$ cat src/rtl/clk_meter_pkg.sv
// rtl/clk_meter_pkg.sv - shared types and defaults for clk_period_meter
package clk_meter_pkg;

   typedef enum logic [1:0] {
      ST_IDLE = 2'd0,
      ST_HIGH = 2'd1,
      ST_LOW  = 2'd2,
      ST_LOST = 2'd3
   } meter_state_e;

   localparam int CNT_WIDTH_DEF = 16;
   localparam int TIMEOUT_DEF   = 1000;

endpackage

$ cat src/rtl/edge_sync.sv
// rtl/edge_sync.sv - multi-flop synchronizer followed by a one-flop edge detector
module edge_sync #(
   parameter int P_SYNC_STAGES = 2
) (
   input  logic i_clk,
   input  logic i_rst_n,
   input  logic i_d,
   output logic o_level,
   output logic o_rise,
   output logic o_fall
);

   logic [P_SYNC_STAGES-1:0] sync_q;
   logic [P_SYNC_STAGES-1:0] sync_d;
   logic                     dly_q;
   logic                     dly_d;

   always_comb begin
      sync_d = {sync_q[P_SYNC_STAGES-2:0], i_d};
      dly_d  = sync_q[P_SYNC_STAGES-1];
   end

   always_ff @(posedge i_clk or negedge i_rst_n) begin
      if (!i_rst_n) begin
         sync_q <= '0;
         dly_q  <= 1'b0;
      end else begin
         sync_q <= sync_d;
         dly_q  <= dly_d;
      end
   end

   assign o_level = sync_q[P_SYNC_STAGES-1];
   assign o_rise  = o_level & ~dly_q;
   assign o_fall  = ~o_level & dly_q;

endmodule

$ cat src/rtl/clk_period_meter.sv
// rtl/clk_period_meter.sv - period / high-time meter and loss monitor for a divided clock
// Optional high-time capture is built when CLK_PERIOD_METER_DUTY_EN is defined.
module clk_period_meter
   import clk_meter_pkg::*;
#(
   parameter int P_CNT_WIDTH   = CNT_WIDTH_DEF,
   parameter int P_SYNC_STAGES = 2,
   parameter int P_TIMEOUT     = TIMEOUT_DEF
) (
   input  logic                   i_clk,
   input  logic                   i_rst_n,
   input  logic                   i_clk_div,
   input  logic                   i_en,
   output logic [P_CNT_WIDTH-1:0] o_period,
   output logic [P_CNT_WIDTH-1:0] o_high,
   output logic                   o_valid,
   output logic                   o_lost
);

   localparam logic [P_CNT_WIDTH-1:0] CNT_MAX   = '1;
   localparam logic [P_CNT_WIDTH-1:0] TIMEOUT_C = P_TIMEOUT[P_CNT_WIDTH-1:0];

   logic rise;
   logic fall;
   logic level_unused;

   meter_state_e           state_q, state_d;
   logic [P_CNT_WIDTH-1:0] per_q, per_d;
   logic [P_CNT_WIDTH-1:0] idle_q, idle_d;
   logic [P_CNT_WIDTH-1:0] period_q, period_d;
   logic                   valid_q, valid_d;
   logic                   lost_q, lost_d;
   logic                   timeout;

   edge_sync #(
      .P_SYNC_STAGES(P_SYNC_STAGES)
   ) u_edge_sync (
      .i_clk   (i_clk),
      .i_rst_n (i_rst_n),
      .i_d     (i_clk_div),
      .o_level (level_unused),
      .o_rise  (rise),
      .o_fall  (fall)
   );

   // Counters: disable clears both, detected edges restart them, both saturate.
   always_comb begin
      per_d  = per_q;
      idle_d = idle_q;
      if (!i_en) begin
         per_d  = '0;
         idle_d = '0;
      end else begin
         if (rise)
            per_d = {{(P_CNT_WIDTH-1){1'b0}}, 1'b1};
         else if (per_q != CNT_MAX)
            per_d = per_q + 1'b1;

         if (rise || fall)
            idle_d = '0;
         else if (idle_q != CNT_MAX)
            idle_d = idle_q + 1'b1;
      end
   end

   // Judged on the next idle value so o_lost appears P_TIMEOUT+1 cycles after the last edge.
   assign timeout = (idle_d >= TIMEOUT_C);

   always_ff @(posedge i_clk or negedge i_rst_n) begin
      if (!i_rst_n) begin
         state_q <= ST_IDLE;
      end else begin
         state_q <= state_d;
      end
   end

   always_comb begin
      state_d = state_q;
      if (!i_en) begin
         state_d = ST_IDLE;
      end else begin
         case (state_q)
            ST_IDLE: if (rise) state_d = ST_HIGH;
            ST_HIGH: begin
               if (fall)         state_d = ST_LOW;
               else if (timeout) state_d = ST_LOST;
            end
            ST_LOW: begin
               if (rise)         state_d = ST_HIGH;
               else if (timeout) state_d = ST_LOST;
            end
            ST_LOST: if (rise) state_d = ST_HIGH;
            default: state_d = ST_IDLE;
         endcase
      end
   end

   always_comb begin
      valid_d  = i_en && (state_q == ST_LOW) && rise;
      period_d = valid_d ? per_q : period_q;
      lost_d   = (state_d == ST_LOST);
   end

   always_ff @(posedge i_clk or negedge i_rst_n) begin
      if (!i_rst_n) begin
         per_q    <= '0;
         idle_q   <= '0;
         period_q <= '0;
         valid_q  <= 1'b0;
         lost_q   <= 1'b0;
      end else begin
         per_q    <= per_d;
         idle_q   <= idle_d;
         period_q <= period_d;
         valid_q  <= valid_d;
         lost_q   <= lost_d;
      end
   end

`ifdef CLK_PERIOD_METER_DUTY_EN
   logic [P_CNT_WIDTH-1:0] r_high_q, r_high_d;
   logic [P_CNT_WIDTH-1:0] high_q, high_d;

   always_comb begin
      r_high_d = (i_en && (state_q == ST_HIGH) && fall) ? per_q : r_high_q;
      high_d   = valid_d ? r_high_q : high_q;
   end

   always_ff @(posedge i_clk or negedge i_rst_n) begin
      if (!i_rst_n) begin
         r_high_q <= '0;
         high_q   <= '0;
      end else begin
         r_high_q <= r_high_d;
         high_q   <= high_d;
      end
   end

   assign o_high = high_q;
`else
   assign o_high = '0;
`endif

   assign o_period = period_q;
   assign o_valid  = valid_q;
   assign o_lost   = lost_q;

endmodule
$ cat config.mk
export PLATFORM = ihp-sg13g2
export DESIGN_NAME = clk_period_meter
export DESIGN_NICKNAME = d
export VERILOG_FILES = /design/src/rtl/clk_meter_pkg.sv /design/src/rtl/edge_sync.sv /design/src/rtl/clk_period_meter.sv
export SDC_FILE = /design/constraint.sdc
export NUM_CORES = 1
export LEC_CHECK = 0
export ABC_AREA = 0
export BUFFER_PORTS_ARGS = -buffer_cell sg13g2_buf_1
export CORE_ASPECT_RATIO = 1.25
export CORE_UTILIZATION = 36
export DETAILED_ROUTE_END_ITERATION = 8
export GPL_ROUTABILITY_DRIVEN = 0
export PLACE_DENSITY = 0.56
export SETUP_SLACK_MARGIN = 0.05
export SYNTH_ARGS = -nofsm -noshare
export SYNTH_HDL_FRONTEND = slang
export SYNTH_HIERARCHICAL = 1
export SYNTH_SLANG_ARGS = --single-unit
$ cat constraint.sdc
create_clock -name i_clk -period 1.4 [get_ports i_clk]
set_input_delay 0 -clock i_clk [delete_from_list [all_inputs] [get_ports i_clk]]
set_output_delay 0 -clock i_clk [all_outputs]
set_load 0.005 [all_outputs]
$ cat ihp-sg13g2_excerpts/config.mk
# From ihp-sg13g2/config.mk (excerpt)
# The design's config.mk overrides what is set with ?=.
export DONT_USE_CELLS += \
sg13g2_lgcp_1 \
sg13g2_sighold \
sg13g2_slgcp_1 \
sg13g2_dfrbp_2
export IO_PLACER_V ?= Metal2
export IO_PLACER_H ?= Metal3
export CORE_MARGIN ?= 17.5
export PLACE_DENSITY ?= 0.65
export MIN_ROUTING_LAYER    ?= Metal2
export MAX_ROUTING_LAYER    ?= Metal5
$ cat ihp-sg13g2_excerpts/tech.lef
# From ihp-sg13g2/lef/sg13g2_tech.lef (excerpt)
LAYER Metal2
  TYPE ROUTING ;
  DIRECTION VERTICAL ;
  PITCH 0.48 ;
  WIDTH 0.20 ;
END Metal2
LAYER Metal3
  TYPE ROUTING ;
  DIRECTION HORIZONTAL ;
  PITCH 0.42 ;
  WIDTH 0.20 ;
END Metal3
LAYER Metal4
  TYPE ROUTING ;
  DIRECTION VERTICAL ;
  PITCH 0.48 ;
  WIDTH 0.20 ;
END Metal4
LAYER Metal5
  TYPE ROUTING ;
  DIRECTION HORIZONTAL ;
  PITCH 0.42 ;
  WIDTH 0.20 ;
END Metal5
# From ihp-sg13g2/lef/sg13g2_stdcell.lef (excerpt)
SITE CoreSite
  CLASS CORE ;
  SIZE 0.48 BY 3.78 ;
END CoreSite
$ cat ihp-sg13g2_excerpts/setRC.tcl
# From ihp-sg13g2/setRC.tcl (excerpt)
# Resistance in kohm and capacitance in pF, per um of wire. Final timing uses extracted values instead.
set_layer_rc -layer Metal2 -resistance 2.53519E-03 -capacitance 1.69121E-04
set_layer_rc -layer Metal3 -resistance 1.54329E-03 -capacitance 1.82832E-04
set_layer_rc -layer Metal4 -resistance 6.31424E-04 -capacitance 1.66454E-04
set_layer_rc -layer Metal5 -resistance 6.84051E-04 -capacitance 8.57431E-05
set_wire_rc -signal -resistance 2.07259E-03 -capacitance 1.73072E-04
set_wire_rc -clock -resistance 2.48603E-03 -capacitance 1.44812E-04
$ cat ihp-sg13g2_excerpts/cells.lib
/* Excerpt of the cell library that the flow read, with its values unchanged. Cells: for some kinds
   of gate, the type with the most instances after synthesis of the first run. It also covers part
   of the worst setup path after synthesis of the first run. Some of that path's arcs have their
   delay table, in full. Of an arc's conditions, only those that set its delay on the path are kept.
   The other tables are samples, cut to their first index points. Other cells, attributes and tables
   are omitted. */
/* ihp-sg13g2/lib/sg13g2_stdcell_typ_1p20V_25C.lib */
library (sg13g2_stdcell_typ_1p20V_25C) {
  delay_model : table_lookup;
  capacitive_load_unit (1,pf);
  leakage_power_unit : "1pW";
  time_unit : "1ns";
  voltage_unit : "1V";
  input_threshold_pct_fall : 50;
  input_threshold_pct_rise : 50;
  nom_temperature : 25;
  nom_voltage : 1.2;
  output_threshold_pct_fall : 50;
  output_threshold_pct_rise : 50;
  slew_lower_threshold_pct_fall : 20;
  slew_lower_threshold_pct_rise : 20;
  slew_upper_threshold_pct_fall : 80;
  slew_upper_threshold_pct_rise : 80;
  operating_conditions (sg13g2_stdcell_typ_1p20V_25C) {
    process : 1;
    temperature : 25;
    voltage : 1.2;
  }
  lu_table_template (TIMING_DELAY_7x7ds1) {
    variable_1 : input_net_transition;
    variable_2 : total_output_net_capacitance;
  }
  power_lut_template (passive_POWER_7x1ds1) {
    variable_1 : input_transition_time;
  }
  cell (sg13g2_a21oi_1) {
    area : 9.072;
    cell_leakage_power : 114.477;
    pin (Y) {
      direction : "output";
      function : "!((A1*A2)+B1)";
    }
    pin (A1) {
      direction : "input";
      capacitance : 0.00301392;
    }
    pin (A2) {
      direction : "input";
      capacitance : 0.00304949;
    }
    pin (B1) {
      direction : "input";
      capacitance : 0.00287829;
    }
  }
  cell (sg13g2_buf_1) {
    area : 7.2576;
    cell_leakage_power : 110.317;
    pin (X) {
      direction : "output";
      function : "A";
    }
    pin (A) {
      direction : "input";
      capacitance : 0.00226339;
    }
  }
  cell (sg13g2_dfrbpq_1) {
    area : 48.9888;
    cell_leakage_power : 510.516;
    pin (Q) {
      direction : "output";
      function : "IQ";
      timing () {
        related_pin : "CLK";
        timing_sense : non_unate;
        timing_type : rising_edge;
        cell_rise (TIMING_DELAY_7x7ds1) {
          index_1 ("0.0186, 0.0966, 0.174, 0.3294, 0.6408, 1.263, 2.5074");
          index_2 ("0.001, 0.0234, 0.039, 0.0648, 0.108, 0.18, 0.3");
          values ( \
            "0.156312, 0.221556, 0.264872, 0.336742, 0.456284, 0.655461, 0.98727", \
            "0.193883, 0.259702, 0.303134, 0.374646, 0.494267, 0.693571, 1.02603", \
            "0.219552, 0.28525, 0.328671, 0.400172, 0.519756, 0.718981, 1.05283", \
            "0.258003, 0.323679, 0.367198, 0.438686, 0.558207, 0.75734, 1.0894", \
            "0.313349, 0.378983, 0.422406, 0.494019, 0.613563, 0.812697, 1.14462", \
            "0.389671, 0.455303, 0.498808, 0.570266, 0.689911, 0.889149, 1.22102", \
            "0.492522, 0.55849, 0.601935, 0.673454, 0.793027, 0.992345, 1.32417" \
          );
        }
      }
    }
    pin (CLK) {
      direction : "input";
      capacitance : 0.00276968;
      internal_power () {
        rise_power (passive_POWER_7x1ds1) {
          index_1 ("0.0186, 0.0966");
          values ( \
            "0.0110468, 0.0106605" \
          );
        }
      }
    }
    pin (D) {
      direction : "input";
      capacitance : 0.00141962;
    }
    pin (RESET_B) {
      direction : "input";
      capacitance : 0.00508666;
    }
    ff (IQ,IQN) {
      clear : "RESET_B'";
      clocked_on : "CLK";
      next_state : "D";
    }
  }
  cell (sg13g2_mux2_1) {
    area : 18.144;
    cell_leakage_power : 246.339;
    pin (X) {
      direction : "output";
      function : "(!S*A0)+(S*A1)";
    }
    pin (A0) {
      direction : "input";
      capacitance : 0.00278055;
    }
    pin (A1) {
      direction : "input";
      capacitance : 0.00288461;
    }
    pin (S) {
      direction : "input";
      capacitance : 0.00505031;
    }
  }
  cell (sg13g2_mux2_2) {
    area : 19.9584;
    pin (X) {
      direction : "output";
      function : "(!S*A0)+(S*A1)";
      timing () {
        related_pin : "S";
        timing_sense : negative_unate;
        timing_type : combinational;
        when : "(A0 * !A1)";
        cell_fall (TIMING_DELAY_7x7ds1) {
          index_1 ("0.0186, 0.0966, 0.174, 0.3294, 0.6408, 1.263, 2.5074");
          index_2 ("0.001, 0.0468, 0.078, 0.1296, 0.216, 0.36, 0.6");
          values ( \
            "0.15996, 0.238554, 0.27659, 0.335951, 0.43254, 0.592519, 0.858846", \
            "0.193317, 0.272163, 0.310003, 0.369416, 0.466192, 0.626262, 0.892759", \
            "0.214624, 0.293276, 0.331283, 0.390525, 0.48729, 0.647503, 0.913652", \
            "0.245266, 0.323874, 0.36169, 0.42102, 0.517797, 0.677954, 0.944068", \
            "0.28999, 0.36845, 0.406695, 0.465923, 0.56268, 0.722743, 0.98889", \
            "0.352524, 0.431608, 0.469421, 0.528779, 0.62552, 0.785975, 1.05203", \
            "0.437078, 0.517357, 0.555379, 0.61486, 0.71183, 0.872073, 1.13843" \
          );
        }
      }
    }
    pin (A0) {
      direction : "input";
      capacitance : 0.00277208;
    }
    pin (A1) {
      direction : "input";
      capacitance : 0.00287527;
    }
    pin (S) {
      direction : "input";
      capacitance : 0.00504218;
    }
  }
}
=== The excerpt's cells in the synthesized netlist of the first run ===
{| class="wikitable"
|+ Cells by type
! library cell !! number !! area (µm²)
|-
| dfrbpq_1 || 55 || 2,694.4
|-
| a21oi_1 || 26 || 235.9
|-
| buf_1 || 20 || 145.2
|-
| mux2_1 || 19 || 344.7
|-
| mux2_2 || 1 || 20.0
|-
| types not in the excerpt (29) || 143 || 1,451.4
|-
| all cells || 264 || 4,891.5
|}

=== Slew, load and delay along the worst setup path after synthesis of the first run ===
Ideal clock, no wire load.

* Path type: flip-flop to flip-flop
* Clock arrival at the launching flip-flop: 0.0000 ns

{| class="wikitable"
|+ Arc by arc
! library cell !! arc !! edges !! input transition (ns) !! load (pF) !! arc delay (ns)
|-
| dfrbpq_1 || CLK to Q || rise to rise || 0.0000 || 0.0067 || 0.1639
|-
| nor2b_1 || B_N to Y || rise to rise || 0.0390 || 0.0136 || 0.1547
|-
| and4_1 || B to X || rise to rise || 0.1299 || 0.0027 || 0.1734
|-
| buf_2 || A to X || rise to rise || 0.0390 || 0.0383 || 0.1233
|-
| buf_2 || A to X || rise to rise || 0.0879 || 0.0473 || 0.1611
|-
| mux2_2 || S to X || rise to fall || 0.1054 || 0.0014 || 0.1965
|}

* Arrival time: 0.9729 ns
* Data required time: 1.2769 ns
* Slack: 0.3040 ns

==> results of run 1 <==
## kinds of logic (layout without fill, tap and decap cells)
family,count (synthesis),after routing
buffers and inverters,37,66
and+or+nand+nor,99,99
muxes,20,20
other,1,16
AOI/OAI and AO/OA,44,44
DFF,55,55
xor gates and xnor gates,8,8
## cell type report
class | count | area (um2)
Timing Repair Buffer | 47 | 370.1
Tie cell | 16 | 116.1
Inverter | 9 | 48.99
Clock inverter | 1 | 5.443
Multi-Input combinational cell | 171 | 1894
Fill cell | 844 | 8065
Clock buffer | 9 | 130.6
Sequential cell | 55 | 2694
## worst min-delay path by stage
stage / start / end / slack [ps] / cells past startpoint
2_1_floorplan: i_clk_div / u_edge_sync/sync_q[0] / 30 / 0
3_3_place_gp: i_clk_div / u_edge_sync/sync_q[0] / 90 / 1
3_5_place_dp: i_clk_div / u_edge_sync/sync_q[0] / 90 / 1
4_1_cts: i_rst_n / idle_q[3] / 90 / 1
5_1_grt: i_rst_n / idle_q[3] / 90 / 1
6_report: i_rst_n / u_edge_sync/sync_q[0] / 70 / 1
## placed cells by master, fill, tap and decap left out, types with 2 or more instances in the layout
master,instances
dlygate4sd3_1,2
or4_1,2
xor2_1,3
nand4_1,11
mux2_1,19
or3_2,3
nor3_2,2
nor2b_1,5
a21o_1,3
and2_1,11
and3_1,2
xnor2_1,5
o21ai_1,11
buf_2,6
a21oi_1,26
and4_1,9
nand2b_1,2
buf_1,39
nand2_1,14
buf_4,9
nand3_1,15
a22oi_1,2
tielo,16
nor2_1,13
dfrbpq_1,55
nor3_1,4
nor4_1,2
inv_1,10
## layer usage
metal   GRT usage (%)  wire length (um)  share of wire, %
Metal3          7.232              3267                42
Metal5              0                 0                 0
Metal4              0                59              0.75
Metal2          13.87              4535                58
## worst reg2reg max path: stages (launching register included)
cell and delay [ps]:
dfrbpq_1 200, nor2b_1 200, and4_1 330, buf_2 200
mux2_2 200
## registers in the layout, indices dropped and copies added, names as in the netlist
name and flops:
o_valid 1, u_edge_sync/dly_q 1, o_period 16, state_q 2
o_lost 1, idle_q 16, u_edge_sync/sync_q 2, per_q 16
## metrics by stage
stage | instances | power [mW] | area [um2] | hold slack, ps
2_1_floorplan | 279 | 2.222 | 5000 | 32.23
3_3_place_gp | 296 | 2.259 | 5091 | 85.93
3_5_place_dp | 296 | 2.259 | 5091 | 85.18
4_1_cts | 308 | 2.826 | 5260 | 85.94
5_1_grt | 308 | 2.897 | 5260 | 88.21
6_report | 308 | 2.810 | 5260 | 73.99
## report_power, final
group	total (mW)	switching [mW]	internal, mW
sequential	2.15	0.0119	2.13
clock	0.579	0.339	0.240
combinational	0.0855	0.0575	0.0280
total	2.81	0.408	2.40
==> results_dict.tcl, run 1 <==
set metrics [dict create \
    outcome "finished clean" \
    synth_area_leaders "dfrbpq_1 (55%), mux2_1 (7.0%), a21oi_1 (4.8%), buf_1 (3.0%), nand3_1 (2.8%)" \
    die_w_um 139.3 \
    drt-initial-drc-count 94 \
    rr_startpoint "u_edge_sync/sync_q[1]" \
    core-area_um2 13330 \
    synth_cells 264 \
    grt_max_degree 9 \
    path_max_fanout 8 \
    drtPass1Iterations 4 \
    clk_pin_slew_ps 50 \
    cts_inserted_buffers 9 \
    cts_buffer_depth 2 \
    finalCritPeriodShare_pct 88.90 \
    synth_comb_area_leader "simple AND/OR/NAND/NOR gates" \
    yosys.area.top_type "dfrbpq_1" \
    post_cts_resized 0 \
    cp_slowest_cell "and4_1" \
    clock-sinks 55 \
    vias_per_cell 6.247 \
    tns_ps 0 \
    grt_pass1_vias 2010 \
    synth-compound-area-share_pct 8.678 \
    synthTopCellsByCount "dfrbpq_1 (55), a21oi_1 (26), buf_1 (20), mux2_1 (19), nand3_1 (15)" \
    drive_above_1_share_pct 7.792 \
    ir_drop_mv 3.262 \
    cp_num_buf_inv 1 \
    drt.antenna.violating_nets 0 \
    fin_nets 313 \
    start_util_pct 36.71 \
    synth_xor_area_share_pct 2.374 \
    gr-usage-all-layers_pct 5.039 \
    hpwl_mm 5.920 \
    seq_area_frac_synth_pct 55.08 \
    h-tree-depth 3 \
    path_cells "nor2b_1 -> and4_1 -> buf_2 -> mux2_2" \
    dp_slack_ps 137.7 \
    synth_top_area_share_pct 55.08 \
    path_delay_family "simple AND/OR/NAND/NOR gates" \
    worstMarginPinSlew_ps 263.3 \
    final-hold-violation-count 0 \
    cts_tree "done" \
    drcViolationCount 0 \
    grt_pass1_wl_mm 13.02 \
    antenna_found_initial 0 \
    io_pins 38 \
    ys.flop_type "dfrbpq_1" \
    grt-ovfl-total 0 \
    num_vias 1924 \
    cp.required_ps 1530 \
    post-route-util_pct 39.47 \
    setup_ws_ps 155.4 \
    synth_seq_cells 55 \
    avgSynthCellArea_um2 18.53 \
    port_buffers 21 \
    yosysWarnings 4 \
    cts_setup_buffers 0 \
    hold_class "input port to asynchronous set/reset pin" \
    wirelength_mm 7.863 \
    r2r-end "o_period[7]" \
    arrival_ps 1370 \
    drv_fanout 0 \
    fmax_mhz 803.5 \
    tapCellCount 0 \
    endpoint_kind "register" \
    r2r.worst_path.cells 4 \
    slew_headroom_pct 89.50 \
    root_buffer "buf_4" \
    syn_to_final_growth_pct 7.530 \
    min_period_ps 1245 \
    drv_slew 0 \
    synth.most_common_cell "dfrbpq_1" \
    crit_end "o_period[7]" \
    finalSetupViolCount 0 \
    crit_path_start_kind "register" \
    slowest_delay_ps 330 \
    rsz0062_at_grt "false" \
    leakage_nw 518.7 \
    die_y_um 165.3 \
    yosysUniqueCellTypes 34 \
    rrSetupSlack_ps 160 \
    synth.cell_area_um2 4892 \
    powerDensity_nw_per_um2 534.2 \
    critPathKind "register to register" \
    fp-row-count 34 \
    synth_mux_area_share_pct 7.456 \
    wire_per_inst_um 25.53 \
    skew_ps 4.640 \
    cap_viol_max_count 0 \
    clk_latency_ps 240 \
    die-area_um2 23020 \
    synthSimpleGateAreaFrac_pct 20.22 \
    diodes 0 \
    critPathLaunch "u_edge_sync/sync_q[1]" \
    worst-path-stages 4 \
    ctsHoldBuffers 2 \
]
Power figures use the tool's default switching activity.
==> run 2, diff against run 1 <==
--- a/config.mk
+++ b/config.mk
@@ -7,11 +7,14 @@
 export LEC_CHECK = 0
 export ABC_AREA = 0
 export BUFFER_PORTS_ARGS = -buffer_cell sg13g2_buf_1
+export CELL_PAD_IN_SITES_DETAIL_PLACEMENT = 1
+export CELL_PAD_IN_SITES_GLOBAL_PLACEMENT = 2
 export CORE_ASPECT_RATIO = 1.25
 export CORE_UTILIZATION = 36
+export CTS_BUF_LIST = sg13g2_buf_4 sg13g2_buf_8 sg13g2_buf_16
 export DETAILED_ROUTE_END_ITERATION = 8
 export GPL_ROUTABILITY_DRIVEN = 0
-export PLACE_DENSITY = 0.56
+export PLACE_DENSITY = 0.76
 export SETUP_SLACK_MARGIN = 0.05
 export SYNTH_ARGS = -nofsm -noshare
 export SYNTH_HDL_FRONTEND = slang
==> results_dict.tcl, run 2 (synthesis gave the netlist of run 1 again) <==
set metrics [dict create \
    rr_startpoint "u_edge_sync/sync_q[1]" \
    worstMarginPinSlew_ps 280.1 \
    multi_input_area_um2 1896 \
    r2r-end "o_period[7]" \
    ir_drop_mv 3.597 \
    wire_per_inst_um 25.82 \
    wirelength_mm 8.083 \
    die-area_um2 23020 \
    vias_per_cell 6.125 \
    cts_setup_buffers 0 \
    holdWs_ps 27.47 \
    fmax_mhz 808.9 \
    path_max_fanout 8 \
    cts_buffer_depth 2 \
    h-tree-depth 3 \
    cp.required_ps 1530 \
    drive_above_1_share_pct 7.668 \
    critPathKind "register to register" \
    outcome "finished clean" \
    powerDensity_nw_per_um2 528.4 \
    path_cells "nor2b_1 -> and4_1 -> buf_4 -> mux2_2" \
    slew_headroom_pct 88.83 \
    cts_inserted_buffers 9 \
    fin_nets 318 \
    rrSetupSlack_ps 160 \
    drt-initial-drc-count 82 \
    final_cell_mix "dfrbpq_1 (55), buf_1 (45), a21oi_1 (26)" \
    critPathLaunch "u_edge_sync/sync_q[1]" \
    die_w_um 139.3 \
    pwr-share-comb_pct 3.1 \
    drv_fanout 0 \
    r2r.worst_path.cells 4 \
    p_seq_share_pct 76.6 \
    hold_class "input port to asynchronous set/reset pin" \
    clk_latency_ps 240 \
    min_period_ps 1236 \
    regArea_um2 2694 \
    start_util_pct 36.71 \
    rsz0062_at_grt "false" \
    path_delay_family "simple AND/OR/NAND/NOR gates" \
    fp-row-count 34 \
    leakage_nw 495.3 \
    tapCellCount 0 \
    cts_tree "done" \
    final_common_cell "dfrbpq_1" \
    drt.antenna.violating_nets 0 \
    arrival_ps 1360 \
    clock-sinks 55 \
    hpwl_mm 6.244 \
    crit_path_start_kind "register" \
    drv_slew 0 \
    drcViolationCount 0 \
    gr-usage-all-layers_pct 5.145 \
    crit_end "o_period[7]" \
    intPower_mw 2.403 \
    grt_max_degree 9 \
    clkPwrFrac_pct 20.3 \
    num_vias 1917 \
    switching_power_uw 398.3 \
    finalCritPeriodShare_pct 88.31 \
    sw_frac_of_total_pct 14.22 \
    drtPass1Iterations 4 \
    io_pins 38 \
    grt_pass1_vias 2098 \
    cp_num_buf_inv 1 \
    finalSetupViolCount 0 \
    cp_slowest_cell "and4_1" \
    worst-path-stages 4 \
    tns_ps 0 \
    clk_pin_slew_ps 50 \
    grt-ovfl-total 0 \
    antenna_found_initial 0 \
    root_buffer "buf_4" \
    endpoint_kind "register" \
    port_buffers 21 \
    final-hold-violation-count 0 \
    diodes 0 \
    cap_viol_max_count 0 \
    fill_cells 912 \
    slowest_delay_ps 350 \
    grt_pass1_wl_mm 13.24 \
    skew_ps 7.312 \
    core-area_um2 13330 \
    syn_to_final_growth_pct 8.383 \
    die_y_um 165.3 \
]
==> run 2: changes by cell type in the layout (fill, tap and decap cells not counted), sizes merged <==
cell and delta:
buf +5
==> run 2: what timing repair did <==
action                     CTS  global route
hold endpoints to repair     2             0
setup endpoints to repair    0             9
resized for setup            0             2
hold buffers                 2             0
==> run 2: layout make-up <==
| cell class | instances | area share (%) |
|---|---|---|
| multi-input cells | 171 | 35.76 |
| flip-flops and latches | 55 | 50.82 |
| tie cells | 16 | 2.190 |
| repair buffers | 52 | 7.734 |
| clock buffers | 9 | 2.464 |
| clock inverters | 1 | 0.1027 |
| inverters | 9 | 0.9240 |
==> run 2: layer usage <==
layer   vias up  GRT usage [%]  routed length (um)  part of all wire [%]
Metal5        -              0                   0                     0
Metal3        8          6.790                3072                    38
Metal2      857          14.98                4993                    62
Metal4        0              0                  17                  0.21
Metal1     1052              -                   -                     -
==> run 2: metrics by stage <==
step	total power, mW	utilization (%)	cell area, um2	setup slack [ps]	instances
6_report	2.801	39.79	5302	163.7	313
5_1_grt	2.893	39.79	5302	57.76	313
4_1_cts	2.825	39.76	5298	127.1	313
3_5_place_dp	2.261	38.49	5129	134.1	301
3_3_place_gp	2.260	38.49	5129	123.3	301
2_1_floorplan	2.222	-	5000	304.0	279
==> run 2: worst min path at each step <==
stage                         start                    end  slack (ps)  depth (start not counted)
after floorplan           i_clk_div  u_edge_sync/sync_q[0]          30                          0
final                       i_rst_n  u_edge_sync/sync_q[1]          30                          1
after CTS                   i_rst_n             idle_q[10]          20                          1
after global placement    i_clk_div  u_edge_sync/sync_q[0]          90                          1
after global routing        i_rst_n             idle_q[10]           9                          1
after detailed placement  i_clk_div  u_edge_sync/sync_q[0]          90                          1
==> run 2: power groups by stage <==
stage / clock network, mW / logic [mW] / registers, mW
after floorplan: 0 / 0.0467 / 2.18
after global placement: 0 / 0.0825 / 2.18
after detailed placement: 0 / 0.0833 / 2.18
after CTS: 0.593 / 0.0871 / 2.15
after global routing: 0.650 / 0.0994 / 2.14
final: 0.568 / 0.0865 / 2.15
==> run 3, diff against run 2 <==
--- a/config.mk
+++ b/config.mk
@@ -15,6 +15,7 @@
 export DETAILED_ROUTE_END_ITERATION = 8
 export GPL_ROUTABILITY_DRIVEN = 0
 export PLACE_DENSITY = 0.76
+export RECOVER_POWER = 25
 export SETUP_SLACK_MARGIN = 0.05
 export SYNTH_ARGS = -nofsm -noshare
 export SYNTH_HDL_FRONTEND = slang
==> results_dict.tcl, run 3 (synthesis gave the netlist of run 1 again) <==
set metrics [dict create \
    grt-ovfl-total 0 \
    critPathKind "register to register" \
    fill_cells 913 \
    final_cell_mix "dfrbpq_1 (55), buf_1 (46), a21oi_1 (26)" \
    cp.required_ps 1530 \
    dr.max_layer_used "Metal4" \
    tapCellCount 0 \
    rsz0062_at_grt "false" \
    slowest_delay_ps 350 \
    cp_slowest_cell "and4_1" \
    slew_headroom_pct 88.82 \
    drv_slew 0 \
    r2r.worst_path.cells 4 \
    arrival_ps 1360 \
    endpoint_kind "register" \
    die_y_um 165.3 \
    num_vias 1917 \
    fmax_mhz 810.2 \
    finalCritPeriodShare_pct 88.16 \
    metal3_length_mm 3.078 \
    cts_buffer_depth 2 \
    final_common_cell "dfrbpq_1" \
    start_util_pct 36.71 \
    final-hold-violation-count 0 \
    outcome "finished clean" \
    clk_latency_ps 240 \
    core-area_um2 13330 \
    path_cells "nor2b_1 -> and4_1 -> buf_4 -> mux2_2" \
    p_total_mw 2.799 \
    r2r-end "o_period[7]" \
    cts_inserted_buffers 9 \
    wire_per_inst_um 25.82 \
    drive_above_1_share_pct 7.348 \
    clock-sinks 55 \
    h-tree-depth 3 \
    wl_metal4_um 17 \
    leakage_nw 495.2 \
    root_buffer "buf_4" \
    grt_pass1_wl_mm 13.24 \
    drtPass1Iterations 4 \
    powerDensity_nw_per_um2 528.2 \
    min_period_ps 1234 \
    die_w_um 139.3 \
    wirelength_mm 8.082 \
    drt-initial-drc-count 83 \
    io_pins 38 \
    cp_num_buf_inv 1 \
    hpwl_mm 6.244 \
    drt.antenna.violating_nets 0 \
    skew_ps 7.311 \
    rrSetupSlack_ps 170 \
    hold_class "input port to asynchronous set/reset pin" \
    ir_drop_mv 3.597 \
    antenna_found_initial 0 \
    wl_metal2_mm 4.986 \
    grt_pass1_vias 2098 \
    path_max_fanout 8 \
    crit_path_start_kind "register" \
    worstMarginPinSlew_ps 280.3 \
    critPathLaunch "u_edge_sync/sync_q[1]" \
    diodes 0 \
    tns_ps 0 \
    port_buffers 21 \
    grt_max_degree 9 \
    fin_nets 318 \
    die-area_um2 23020 \
    gr-usage-all-layers_pct 5.145 \
    syn_to_final_growth_pct 8.346 \
    fp-row-count 34 \
    clk_pin_slew_ps 50 \
    cap_viol_max_count 0 \
    path_delay_family "simple AND/OR/NAND/NOR gates" \
    drv_fanout 0 \
    rr_startpoint "u_edge_sync/sync_q[1]" \
    vias_per_cell 6.125 \
    cts_tree "done" \
    finalSetupViolCount 0 \
    drcViolationCount 0 \
]
[run 3: layout make-up]
cell class,instances,area (um2),share of cell area [%]
clock inverter,1,5.443,0.1027
clock buffer,9,130.6,2.465
multi-input combinational,171,1896,35.78
timing repair buffer,52,408.2,7.703
sequential,55,2694,50.84
inverter,9,48.99,0.9243
tie,16,116.1,2.191
[run 3: power breakdown]
part / switching [mW] / internal (mW) / total [mW]
registers: 0.0120 / 2.13 / 2.15
logic: 0.0576 / 0.0285 / 0.0861
clock network: 0.327 / 0.239 / 0.567
total: 0.396 / 2.40 / 2.80
[run 3: worst max path at each step]
stage / depth (start not counted) / slack [ps] / to
after floorplan: 5 / 300 / o_period[7]
after global placement: 4 / 120 / o_period[7]
after detailed placement: 4 / 130 / o_period[7]
after CTS: 4 / 130 / o_period[7]
after global routing: 4 / 60 / o_period[1]
final: 4 / 170 / o_period[7]
[run 3: what timing repair did]
item | in CTS | in global routing
hold buffers | 2 | 0
resized for setup | 0 | 2
setup buffers | 0 | 0
endpoints found under the setup margin | 0 | 9
hold endpoints to repair | 2 | 0
[run 3: worst register-to-register path, stage delays in order (launching register included)]
cell and delay (ps):
dfrbpq_1 190, nor2b_1 200, and4_1 350, buf_4 200, mux2_2 190
[run 3: metrics by stage]
| stage | std cells | hold slack [ps] | worst slack (ps) | area [um2] | util, % |
|---|---|---|---|---|---|
| final | 313 | 24.81 | 165.8 | 5300 | 39.77 |
| after global routing | 313 | 5.867 | 57.76 | 5300 | 39.77 |
| after CTS | 313 | 22.16 | 127.1 | 5298 | 39.76 |
| after detailed placement | 301 | 92.51 | 134.1 | 5129 | 38.49 |
| after global placement | 301 | 87.87 | 123.3 | 5129 | 38.49 |
| after floorplan | 279 | 32.23 | 304.0 | 5000 | - |
[run 3: layer usage]
layer   up-vias  global-route usage [%]
Metal2      857                   14.98
Metal3        8                   6.790
Metal4        0                       0
Metal1     1052                       -
Metal5        -                       0
